$ cat config.mk
export PLATFORM = asap7
export DESIGN_NAME = perm_drain
export DESIGN_NICKNAME = d
export VERILOG_FILES = /design/src/rtl/perm_drain.sv
export SDC_FILE = /design/constraint.sdc
export NUM_CORES = 1
export LEC_CHECK = 0
export BUFFER_PORTS_ARGS = -buffer_cell BUFx2_ASAP7_75t_R
export CORE_MARGIN = 0.75
export CORE_UTILIZATION = 30
export CORNER = TC
export DETAILED_ROUTE_END_ITERATION = 12
export SETUP_SLACK_MARGIN = 15.0
export SYNTH_ARGS = -nofsm -noshare
export SYNTH_HDL_FRONTEND = slang
export SYNTH_SLANG_ARGS = --single-unit
$ cat constraint.sdc
# times in ps, capacitances in fF
create_clock -name clk -period 530 [get_ports clk]
set_input_delay 79.5 -clock clk [delete_from_list [all_inputs] [get_ports clk]]
set_output_delay 79.5 -clock clk [all_outputs]
set_load 1 [all_outputs]
$ cat src/rtl/perm_drain.sv
// -----------------------------------------------------------------------------
// perm_drain
// Transmit side of the lane-stream protocol. Reads the 5x5 lane state out of a
// combinational lane memory and streams the first N lanes (x-fastest order:
// x0y0, x1y0 .. x4y0, x0y1 .. x4y4) with a push/stop handshake. N comes from
// rate_lanes, so one block serves both squeeze (rate lanes) and full dumps.
//
// Ports
//   clk         in   clock, all state updates on posedge
//   rst         in   synchronous reset, active low
//   start       in   one-cycle drain request, honoured only when idle
//   rate_lanes  in   lanes to send (1..25); 0 or >25 means 25
//   busy        out  drain in progress
//   done        out  one-cycle pulse after the last lane is accepted
//   mrx, mry    out  lane memory read index (next lane to load)
//   mrd         in   lane memory read data, same cycle as mrx/mry
//   pushout     out  dout/firstout valid
//   stopout     in   downstream backpressure
//   firstout    out  marks lane x0y0 of each drain
//   dout        out  lane data (registered)
//
// state | meaning
// IDLE  | waiting for start, pointer parked at (0,0)
// SEND  | presenting a lane on dout, waiting for it to be accepted
// DONE  | last lane accepted, done pulse, busy drops afterwards
// -----------------------------------------------------------------------------
module perm_drain #(
  parameter int DW     = 64,
  parameter int NLANES = 25
) (
  input  logic          clk,
  input  logic          rst,
  input  logic          start,
  input  logic [4:0]    rate_lanes,
  output logic          busy,
  output logic          done,
  output logic [2:0]    mrx,
  output logic [2:0]    mry,
  input  logic [DW-1:0] mrd,
  output logic          pushout,
  input  logic          stopout,
  output logic          firstout,
  output logic [DW-1:0] dout
);

  localparam logic [4:0] NL = 5'(NLANES);

  typedef enum logic [1:0] {
    S_IDLE = 2'd0,
    S_SEND = 2'd1,
    S_DONE = 2'd2
  } state_t;

  state_t        state_q, state_d;
  logic [2:0]    x_q, x_d, y_q, y_d;
  logic [4:0]    cnt_q, cnt_d;
  logic [4:0]    n_q, n_d;
  logic [DW-1:0] dout_q, dout_d;
  logic          push_q, push_d;
  logic          first_q, first_d;
  logic          busy_q, busy_d;

  logic [4:0]    rate_clamped;
  logic          xfer;
  logic [2:0]    x_inc, y_inc;

  assign rate_clamped = ((rate_lanes == 5'd0) || (rate_lanes > NL)) ? NL : rate_lanes;
  assign xfer         = push_q & ~stopout;

  // x-fastest walk over the 5x5 grid; (4,4) wraps back to (0,0)
  always_comb begin
    x_inc = x_q + 3'd1;
    y_inc = y_q;
    if (x_q == 3'd4) begin
      x_inc = 3'd0;
      y_inc = (y_q == 3'd4) ? 3'd0 : y_q + 3'd1;
    end
  end

  always_comb begin
    state_d = state_q;
    x_d     = x_q;
    y_d     = y_q;
    cnt_d   = cnt_q;
    n_d     = n_q;
    dout_d  = dout_q;
    push_d  = push_q;
    first_d = first_q;
    busy_d  = busy_q;

    case (state_q)
      S_IDLE: begin
        x_d = 3'd0;
        y_d = 3'd0;
        if (start) begin
          // pointer is (0,0) here, so mrd is lane x0y0
          dout_d  = mrd;
          push_d  = 1'b1;
          first_d = 1'b1;
          busy_d  = 1'b1;
          n_d     = rate_clamped;
          cnt_d   = 5'd1;
          x_d     = 3'd1;
          y_d     = 3'd0;
          state_d = S_SEND;
        end
      end
      S_SEND: begin
        if (xfer) begin
          first_d = 1'b0;
          if (cnt_q < n_q) begin
            dout_d = mrd;
            cnt_d  = cnt_q + 5'd1;
            x_d    = x_inc;
            y_d    = y_inc;
          end else begin
            push_d  = 1'b0;
            x_d     = 3'd0;
            y_d     = 3'd0;
            state_d = S_DONE;
          end
        end
      end
      S_DONE: begin
        busy_d  = 1'b0;
        state_d = S_IDLE;
      end
      default: begin
        state_d = S_IDLE;
      end
    endcase
  end

  always_ff @(posedge clk) begin
    if (!rst) begin
      state_q <= S_IDLE;
      x_q     <= 3'd0;
      y_q     <= 3'd0;
      cnt_q   <= 5'd0;
      n_q     <= 5'd0;
      dout_q  <= '0;
      push_q  <= 1'b0;
      first_q <= 1'b0;
      busy_q  <= 1'b0;
    end else begin
      state_q <= state_d;
      x_q     <= x_d;
      y_q     <= y_d;
      cnt_q   <= cnt_d;
      n_q     <= n_d;
      dout_q  <= dout_d;
      push_q  <= push_d;
      first_q <= first_d;
      busy_q  <= busy_d;
    end
  end

  assign mrx      = x_q;
  assign mry      = y_q;
  assign dout     = dout_q;
  assign pushout  = push_q;
  assign firstout = first_q;
  assign busy     = busy_q;
  assign done     = (state_q == S_DONE);

endmodule

==> results of run 1 <==
-- state kept, by name (all words and copies together), names as in the netlist --
register  flops
dout         64
cnt_q         5
n_q           5
mrx           3
mry           3
state_q       2
busy          1
firstout      1
pushout       1
-- final cells by class --
class                   instances  area, um2
fillers                       889        109
well taps                      98       2.86
clock inverters                 2      0.146
repair buffers                148       10.8
flip-flops and latches         85       24.8
inverters                      87       3.83
multi-input cells             219       22.6
clock buffers                  13       1.75
-- metal layers --
metal  track usage, %  vias up  part of all wire [%]
M1                  -     1640                     -
M2               13.4     2036                    40
M6                  0        0                     0
M3               11.5      263                    44
M5               3.29        0                   6.4
M4               2.21       96                   8.6
M7                  0        -                     0
-- worst paths after layout --
path | startpoint | endpoint | slack (ps)
setup / recovery | state_q[0] | dout[60] | 165
hold / removal | rate_lanes[3] | n_q[3] | 39
setup reg to reg | state_q[0] | dout[60] | 165
hold reg to reg | busy | busy | 60
-- report_power, final --
group          internal [uW]  switching, uW  total (uW)
clock network           64.0           63.1         127
registers                223           8.49         231
logic                   68.2           57.4         126
total                    355            129         484
-- cell families (layout without fill, tap and decap cells) --
group,after synthesis,count (layout),share of synthesized area [%]
AND/OR/NAND/NOR,105,105,17.4
AO/OA/AOI/OAI,114,114,25.0
flip-flops,85,85,46.5
buffers and inverters,112,250,11.1
-- stage by stage --
stage / cell area (um2) / hold WS, ps / setup slack, ps
2_1_floorplan: 53.3 / 56.5 / 263
3_3_place_gp: 64.9 / 58.9 / 166
3_5_place_dp: 64.9 / 58.9 / 166
4_1_cts: 66.8 / 36.0 / 178
5_1_grt: 66.8 / 35.0 / 158
6_report: 66.8 / 39.0 / 165
-- layout by cell type (no fill, tap or decap) --
master	count
BUFx10_ASAP7_75t_R	1
INVx1_ASAP7_75t_R	85
AND5x1_ASAP7_75t_R	1
OR2x2_ASAP7_75t_R	66
AO32x1_ASAP7_75t_R	1
AOI211x1_ASAP7_75t_R	1
BUFx4f_ASAP7_75t_R	1
AND3x2_ASAP7_75t_R	1
AOI21x1_ASAP7_75t_R	1
OR3x1_ASAP7_75t_R	8
BUFx3_ASAP7_75t_R	2
BUFx24_ASAP7_75t_R	1
OA211x2_ASAP7_75t_R	73
NAND2x1_ASAP7_75t_R	3
AOI22x1_ASAP7_75t_R	1
AND4x1_ASAP7_75t_R	2
AO33x2_ASAP7_75t_R	1
OA22x2_ASAP7_75t_R	1
NOR2x1_ASAP7_75t_R	5
OR4x1_ASAP7_75t_R	1
AND2x2_ASAP7_75t_R	7
AND3x1_ASAP7_75t_R	11
OAI21x1_ASAP7_75t_R	4
BUFx4_ASAP7_75t_R	9
INVx3_ASAP7_75t_R	2
AO221x1_ASAP7_75t_R	2
BUFx2_ASAP7_75t_R	147
OAI22x1_ASAP7_75t_R	3
AO22x1_ASAP7_75t_R	2
DFFHQNx1_ASAP7_75t_R	85
OA21x2_ASAP7_75t_R	19
OA31x2_ASAP7_75t_R	1
AO21x1_ASAP7_75t_R	4
INVx2_ASAP7_75t_R	2
==> run summary, run 1 <==
- **Area contributors post-synth** DFFHQNx1_ASAP7_75t_R, OA211x2_ASAP7_75t_R, OR2x2_ASAP7_75t_R, INVx1_ASAP7_75t_R, OA21x2_ASAP7_75t_R
- **clock sinks** 85
- **net count after synthesis** 489
- **leakage power total** 0.0603 uW
- **utilization after layout** 38.0%
- **worst clock skew on the final layout** 4.19 ps
- **register clock-pin slew on the reported worst setup and hold paths** 25 ps
- **post-route DRC violation count** 0
- **Synth cell types** 31
- **critical path's top delay family** compound AO/OA/AOI/OAI gates
- **sequential area share after synthesis** 46.5%
- **number of synthesized register bits** 85
- **overall die width** 14.8 um
- **type of the worst setup path** reg -> reg
- **GRT overflow** 0
- **largest vdd supply drop** 0.00184 V
- **y dimension of the die** 14.8 um
- **estimated wirelength of the detail-placed design** 792 um
- **result of the run** completed
- **total negative slack** 0 ps
- **number of vias in the routed layout** 4035
- **last weighted congestion value of the routability-driven placer** 0.517
- **Critical Path Source Type** flip-flop
- **buffers plus inverters on the worst setup path** 1
- **power density normalized to cell area** 7250 nW/um2
- **Starting Density** 30.3%
- **maximum achievable frequency** 2.74 GHz
- **final total power** 484 uW
- **final count of hold timing violations** 0
- **yosys warns** 1
- **num rows** 49
- **routed wirelength normalized by instance count** 1.69 um
- **buffer levels on the longest clock path** 2
- **Required @ worst endpoint** 581 ps
- **M3 layer wire length in the routed design** 488 um
- **cell accounting for the most synthesized area** DFFHQNx1_ASAP7_75t_R
- **CP max stage delay** 82 ps
- **cell chain of the critical path** OR3x1 > AOI21x1 > OA21x2 > BUFx3 > OA211x2
- **Worst Hold Class** in -> reg
- **clock tree from TritonCTS** done
- **share of final-layout standard cells stronger than drive strength 1** 60.3%
- **RSZ-0062 raised after global routing** false
- **critical path data arrival time** 416 ps
- **final max-slew violation count** 0
- **wirelength, routed** 1.10 mm
- **Boundary Pins** 147
- **H-tree levels** 3
- **Tmin final** 365 ps
- **period utilisation layout** 68.8%
- **cell count after placement** 637
- **Cell Count, Final, Fillers Out** 652
- **count of max-cap constraint violations** 0
- **WP depth** 5
- **Inserted Clock Buffers** 9
- **endpoint type of the worst setup path** flip-flop
- **most instantiated flip-flop cell in the synthesis netlist** DFFHQNx1_ASAP7_75t_R
- **number of optimization iterations in the first detailed-route pass** 3
- **Die Area** 220 um2
- **area inside the core boundary** 176 um2
- **hold buffer count at CTS** 0
- **critical-path maximum fanout** 40
- **Register-to-Register Path Depth** 5
- **wire length on M4** 94 um
- **number of nets in the layout** 623
- **Syn Area/Cell** 0.128 um2
- **headroom to the max-slew limit** 24.8%
- **clock latency at the later pin of the worst-skew pair** 64 ps
- **area of the mapped netlist** 53.3 um2
- **number of DRC markers after the initial detailed-route iteration** 103
- **transition time of the tightest slew-check pin** 241 ps
- **depth of the worst hold-timing path** 2
- **share of Yosys cell area claimed by the top area cell type** 46.5%
- **cell at the slowest stage of the critical path** DFFHQNx1_ASAP7_75t_R
- **fraction of synthesis flops using an asynchronous set or reset pin** 0%
- **first-pass GRT wire length** 1.80 mm
- **most used standard cells in the synthesized netlist** DFFHQNx1_ASAP7_75t_R, INVx1_ASAP7_75t_R, OA211x2_ASAP7_75t_R
- **Root Buffer** BUFx4_ASAP7_75t_R
- **via count of the first global-routing pass** 4009
- **wire length on M2** 444 um
- **Setup Viol. Count Final** 0
- **number of instances resized during post-cts repair** 0
- **Port Buffer Count** 146
- **synthesis-to-layout area growth** 25.3%
- **pin count of the biggest net entering global routing** 85
- **number of antenna cells inserted** 0
- **post-CTS setup repair buffer count** 0
- **synthesized instance count** 416
- **Global Route Usage Sum** 6.18%
- **detail-routed via count per cell** 6.19
- **count of antenna-violating nets left after detailed routing** 0
(Power assumes the default switching activity.)
==> inputs of run 2 (changes only) <==
==> constraint.sdc (replaced) <==
# times in ps, capacitances in fF
create_clock -name clk -period 370 [get_ports clk]
set_input_delay 55.5 -clock clk [delete_from_list [all_inputs] [get_ports clk]]
set_output_delay 55.5 -clock clk [all_outputs]
set_load 1 [all_outputs]
==> run 2 against run 1 <==
  * Setup slack got worse by 97 ps
  * Flip-flop and latch count did not move
  * First-iteration DRC count rose by 5.8%
  * Sequential share of layout area fell by 0.15 points
  * Sequential power rose by 43%
  * Worst hold slack got worse by 26 ps
  * Routed wire length rose by 2.3%
  * Non-clock buffer count rose by 3
  * Combinational power rose by 44%
  * Critical path depth rose by 1
  * Via count rose by 0.52%
  * Largest power group unchanged
==> run summary, run 2 (synthesized netlist as in run 1, its figures left out) <==
- **result of the run** completed
- **number of DRC markers after the initial detailed-route iteration** 109, +5.8%
- **wirelength, routed** 1.12 mm, +2.3%
- **Boundary Pins** 147, unchanged
- **estimated wirelength of the detail-placed design** 811 um, +2.5%
- **critical-path maximum fanout** 70, +75%
- **RSZ-0062 raised after global routing** false
- **final max-slew violation count** 0, unchanged
- **leakage power total** 0.0606 uW, +0.54%
- **Required @ worst endpoint** 431 ps, -151 ps
- **Inserted Clock Buffers** 9, unchanged
- **overall die width** 14.8 um, unchanged
- **count of max-cap constraint violations** 0, unchanged
- **Setup WS pre-CTS** 70.4 ps, -95.1 ps
- **synthesis-to-layout area growth** 25.9%
- **CP max stage delay** 83 ps, about the same
- **via count of the first global-routing pass** 4091, +2.0%
- **cell at the slowest stage of the critical path** DFFHQNx1_ASAP7_75t_R
- **post-route DRC violation count** 0, unchanged
- **GRT overflow** 0, unchanged
- **hold buffer count at CTS** 0, unchanged
- **Worst Hold Class** in -> reg
- **period utilisation layout** 81.7%, +13 points
- **H-tree levels** 3, unchanged
- **routed wirelength normalized by instance count** 1.71 um, +1.7%
- **fin worst setup slack** 67.9 ps, -97.5 ps
- **total negative slack** 0 ps, unchanged
- **count of antenna-violating nets left after detailed routing** 0, unchanged
- **number of nets in the layout** 626, +0.48%
- **cell chain of the critical path** OR3x1 > AOI21x1 > OAI21x1 > BUFx6f > OR2x2 > OA211x2
- **final total power** 680 uW, +40%
- **utilization after layout** 38.2%, +0.16 points
- **area inside the core boundary** 176 um2, unchanged
- **power density normalized to cell area** 10100 nW/um2, +40%
- **post-CTS setup repair buffer count** 0, unchanged
- **num rows** 49, unchanged
- **buffer levels on the longest clock path** 2, unchanged
- **Port Buffer Count** 146, unchanged
- **Tmin final** 302 ps, -62.5 ps
- **last weighted congestion value of the routability-driven placer** 0.525, +1.5%
- **highest-count cells in the layout ignoring fill and taps** BUFx2_ASAP7_75t_R, INVx1_ASAP7_75t_R, DFFHQNx1_ASAP7_75t_R, OA211x2_ASAP7_75t_R, OR2x2_ASAP7_75t_R
- **detail-routed via count per cell** 6.18, about the same
- **maximum achievable frequency** 3.31 GHz, +21%
- **clock sinks** 85, unchanged
- **pin count of the biggest net entering global routing** 71, -16%
- **y dimension of the die** 14.8 um, unchanged
- **headroom to the max-slew limit** 53.3%, +28 points
- **Root Buffer** BUFx4_ASAP7_75t_R
- **buffers plus inverters on the worst setup path** 1, unchanged
- **clock tree from TritonCTS** done
- **number of instances resized during post-cts repair** 0, unchanged
- **Die Area** 220 um2, unchanged
- **number of antenna cells inserted** 0, unchanged
- **final count of hold timing violations** 0, unchanged
- **type of the worst setup path** reg -> reg
- **number of vias in the routed layout** 4056, +0.52%
- **transition time of the tightest slew-check pin** 150 ps, -91.1 ps
- **most frequent standard cell in the layout excluding fill and tap cells** BUFx2_ASAP7_75t_R
- **register clock-pin slew on the reported worst setup and hold paths** 26 ps, about the same
- **clock latency at the later pin of the worst-skew pair** 65 ps, about the same
- **Critical Path Source Type** flip-flop
- **first-pass GRT wire length** 1.83 mm, +2.1%
- **share of final-layout standard cells stronger than drive strength 1** 60.6%, +0.28 points
- **endpoint type of the worst setup path** flip-flop
- **critical path data arrival time** 363 ps, -53 ps
- **Global Route Usage Sum** 6.34%, +0.16 points
- **number of flip-flops in the largest register** 64, unchanged
- **Setup Viol. Count Final** 0, unchanged
- **largest vdd supply drop** 0.00202 V, +10%
- **critical path's top delay family** flip-flops
- **worst clock skew on the final layout** 4.11 ps, -0.0829 ps
- **number of optimization iterations in the first detailed-route pass** 3, unchanged
- **Post-Route Hold Slack** 13.2 ps, -25.8 ps
- **Starting Density** 30.3%, unchanged
run 2: power breakdown:
part / internal [uW] / switching [uW]
registers: 319 / 12.2
logic: 99.3 / 83.1
clock network: 68.5 / 97.6
total: 487 / 193
run 2: path summary, 6_finish.rpt:
| check | start | endpoint | slack, ps | cells past startpoint |
|---|---|---|---|---|
| worst min-delay path | rate_lanes[3] | n_q[3] | 13 | 2 |
| worst max register to register | state_q[0] | dout[34] | 68 | 6 |
| worst min register to register | busy | busy | 60 | 1 |
| worst max-delay path | state_q[0] | dout[34] | 68 | 6 |
run 2: per-stage QoR:
stage | area (um2) | cells
finish | 67.1 | 656
global route | 67.1 | 656
CTS | 67.1 | 656
detailed placement | 65.4 | 640
global placement | 65.4 | 640
floorplan | 53.3 | 416
run 2: final cells by class:
| type | count | area, um2 |
|---|---|---|
| multi-input combinational | 219 | 22.6 |
| inverter | 87 | 3.83 |
| fill | 862 | 109 |
| tap | 98 | 2.86 |
| sequential | 85 | 24.8 |
| timing repair buffer | 151 | 11.3 |
| clock buffer | 12 | 1.31 |
| clock inverter | 4 | 0.365 |
run 2: layer usage:
| layer | routed length (um) | track usage [%] | vias up |
|---|---|---|---|
| M6 | 0 | 0 | 0 |
| M3 | 481 | 11.2 | 246 |
| M7 | 0 | 0 | - |
| M2 | 465 | 14.2 | 2066 |
| M4 | 97 | 2.25 | 97 |
| M5 | 80 | 3.69 | 0 |
| M1 | - | - | 1647 |
==> inputs of run 3 (changes only) <==
==> constraint.sdc (replaced) <==
# times in ps, capacitances in fF
create_clock -name clk -period 260 [get_ports clk]
set_input_delay 39 -clock clk [delete_from_list [all_inputs] [get_ports clk]]
set_output_delay 39 -clock clk [all_outputs]
set_load 1 [all_outputs]
==> run 3 against run 2 <==
  * The run now ends with negative setup slack unresolved
  * Flip-flop and latch count unchanged
  * Worst hold slack worse by 3.6 ps
  * Register-to-register slack worse by 79 ps
  * Via count up 3.0%
  * Utilization up 2.5 points
  * Count of clock-buffer cells in the layout up 4
  * Critical path depth up 2
  * Largest cell class unchanged
  * Largest power group unchanged
==> run summary, run 3 (synthesized netlist as in run 1, its figures left out) <==
- **final count of hold timing violations** 0, unchanged
- **power density normalized to cell area** 15100 nW/um2, +49%
- **num rows** 49, unchanged
- **transition time of the tightest slew-check pin** 74.0 ps, -75.6 ps
- **highest-count cells in the layout ignoring fill and taps** BUFx2_ASAP7_75t_R, DFFHQNx1_ASAP7_75t_R, INVx1_ASAP7_75t_R, OA211x2_ASAP7_75t_R, OR2x2_ASAP7_75t_R
- **H-tree levels** 3, unchanged
- **Die Area** 220 um2, unchanged
- **share of final-layout standard cells stronger than drive strength 1** 63.0%, +2.4 points
- **number of flip-flops in the largest register** 64, unchanged
- **buffers plus inverters on the worst setup path** 3, +2
- **count of max-cap constraint violations** 0, unchanged
- **Register-to-Register Path Depth** 8, +2
- **number of antenna cells inserted** 0, unchanged
- **Starting Density** 30.3%, unchanged
- **headroom to the max-slew limit** 76.9%, +24 points
- **y dimension of the die** 14.8 um, unchanged
- **count of antenna-violating nets left after detailed routing** 0, unchanged
- **most frequent standard cell in the layout excluding fill and tap cells** BUFx2_ASAP7_75t_R
- **area inside the core boundary** 176 um2, unchanged
- **endpoint type of the worst setup path** flip-flop
- **slack of the worst reg-to-reg path** -11 ps, -79 ps
- **type of the worst setup path** reg -> reg
- **detail-routed via count per cell** 6.08, -1.6%
- **Worst Hold Class** in -> reg
- **total negative slack** -416 ps, -416 ps
- **worst clock skew on the final layout** 4.44 ps, +0.328 ps
- **fin worst setup slack** -10.8 ps, -78.7 ps
- **Global Route Usage Sum** 6.71%, +0.37 points
- **Root Buffer** BUFx4_ASAP7_75t_R
- **clock sinks** 85, unchanged
- **period utilisation layout** 104%, +23 points
- **cell chain of the critical path** INVx2 > OA22x2 > AO221x1 > OAI21x1 > BUFx6f > BUFx6f > OR2x2 > OA211x2
- **first-pass GRT wire length** 1.93 mm, +5.1%
- **wirelength, routed** 1.21 mm, +7.6%
- **estimated wirelength of the detail-placed design** 851 um, +4.9%
- **clock tree from TritonCTS** done
- **Inserted Clock Buffers** 9, unchanged
- **routed wirelength normalized by instance count** 1.76 um, +2.7%
- **clock latency at the later pin of the worst-skew pair** 65 ps, about the same
- **number of DRC markers after the initial detailed-route iteration** 108, -0.92%
- **Port Buffer Count** 146, unchanged
- **Boundary Pins** 147, unchanged
- **Setup Viol. Count Final** 68, +68
- **final max-slew violation count** 0, unchanged
- **Critical Path Source Type** flip-flop
- **last weighted congestion value of the routability-driven placer** 0.542, +3.3%
- **buffer levels on the longest clock path** 2, unchanged
- **critical path data arrival time** 324 ps, -39 ps
- **Required @ worst endpoint** 313 ps, -118 ps
- **critical path's top delay family** compound AO/OA/AOI/OAI gates
- **leakage power total** 0.0678 uW, +12%
- **pin count of the biggest net entering global routing** 36, -49%
- **depth of the worst hold-timing path** 4, +2
- **terminus of the critical flop-to-flop path** dout[44]
- **number of nets in the layout** 657, +5.0%
- **CP max stage delay** 58 ps, -25 ps
- **Critical R2R Launch** n_q[3]
- **number of vias in the routed layout** 4179, +3.0%
- **largest vdd supply drop** 0.00361 V, +79%
- **origin of the worst min-delay path** rate_lanes[2]
- **number of optimization iterations in the first detailed-route pass** 2, -1
- **Post-Route Hold Slack** 9.59 ps, -3.63 ps
- **maximum achievable frequency** 3.69 GHz, +12%
- **most prevalent standard cell on the critical path** BUFx6f_ASAP7_75t_R
- **cell at the slowest stage of the critical path** DFFHQNx1_ASAP7_75t_R
- **overall die width** 14.8 um, unchanged
- **GRT overflow** 0, unchanged
- **RSZ-0062 raised after global routing** true
- **Placed Area** 67.3 um2, +2.9%
- **via count of the first global-routing pass** 4151, +1.5%
- **failing checks** negative setup slack
- **critical-path maximum fanout** 16, -77%
- **register clock-pin slew on the reported worst setup and hold paths** 26 ps, about the same
- **post-route DRC violation count** 0, unchanged
- **synthesis-to-layout area growth** 34.0%
- **Tmin final** 271 ps, -31.3 ps
- **end of the worst hold path** n_q[2]
- **final non-filler cell area** 71.4 um2, +6.5%
- **result of the run** finished with violations
run 3: per-layer routing:
metal / GRT usage [%] / vias to the layer above / wire length [um]
M1: - / 1709 / -
M2: 14.4 / 2127 / 489
M3: 12.3 / 250 / 538
M4: 2.32 / 93 / 96
M5: 4.06 / 0 / 85
M6: 0 / 0 / 0
M7: 0 / - / 0
run 3: final cells by class:
| cell class | count | area [um2] |
|---|---|---|
| Clock buffer | 16 | 2.38 |
| Fill cell | 869 | 104 |
| Inverter | 87 | 3.86 |
| Multi-Input combinational cell | 219 | 22.7 |
| Sequential cell | 85 | 24.8 |
| Tap cell | 98 | 2.86 |
| Timing Repair Buffer | 182 | 14.8 |
run 3: worst reg2reg max path: stages, from the launching register on:
cell                  delay, ps
DFFHQNx1_ASAP7_75t_R         58
INVx2_ASAP7_75t_R            12
OA22x2_ASAP7_75t_R           29
AO221x1_ASAP7_75t_R          38
OAI21x1_ASAP7_75t_R          19
BUFx6f_ASAP7_75t_R           26
BUFx6f_ASAP7_75t_R           29
OR2x2_ASAP7_75t_R            23
OA211x2_ASAP7_75t_R          25
run 3: worst max path at each step:
stage	start	to	depth (start not counted)
final	n_q[3]	dout[44]	8
after global routing	state_q[0]	dout[34]	7
after CTS	state_q[0]	dout[28]	6
after detailed placement	n_q[3]	dout[55]	7
after global placement	state_q[0]	dout[2]	6
after floorplan	n_q[2]	dout[54]	7
run 3: per-stage QoR:
stage	worst slack [ps]	power, uW	std cells	utilization, %
2_1_floorplan	-0.874	673	416	-
3_3_place_gp	-5.08	763	657	38.3
3_5_place_dp	-9.35	765	657	38.3
4_1_cts	-10.4	1070	678	39.9
5_1_grt	-17.6	1110	687	40.6
6_report	-10.8	1080	687	40.6
run 3: where the power goes:
group / switching [uW] / total [uW] / internal (uW)
combinational: 128 / 296 / 168
sequential: 16.0 / 470 / 454
clock: 135 / 311 / 176
total: 278 / 1080 / 798
run 3: repair_timing:
| action | 4_1_cts | 5_1_grt |
|---|---|---|
| gates cloned | 0 | 4 |
| setup buffers | 4 | 4 |
| hold endpoints to repair | 1 | 1 |
| gates resized for setup | 0 | 13 |
| pin swaps | 6 | 5 |
| setup endpoints to repair | 73 | 77 |
| hold buffers | 1 | 1 |
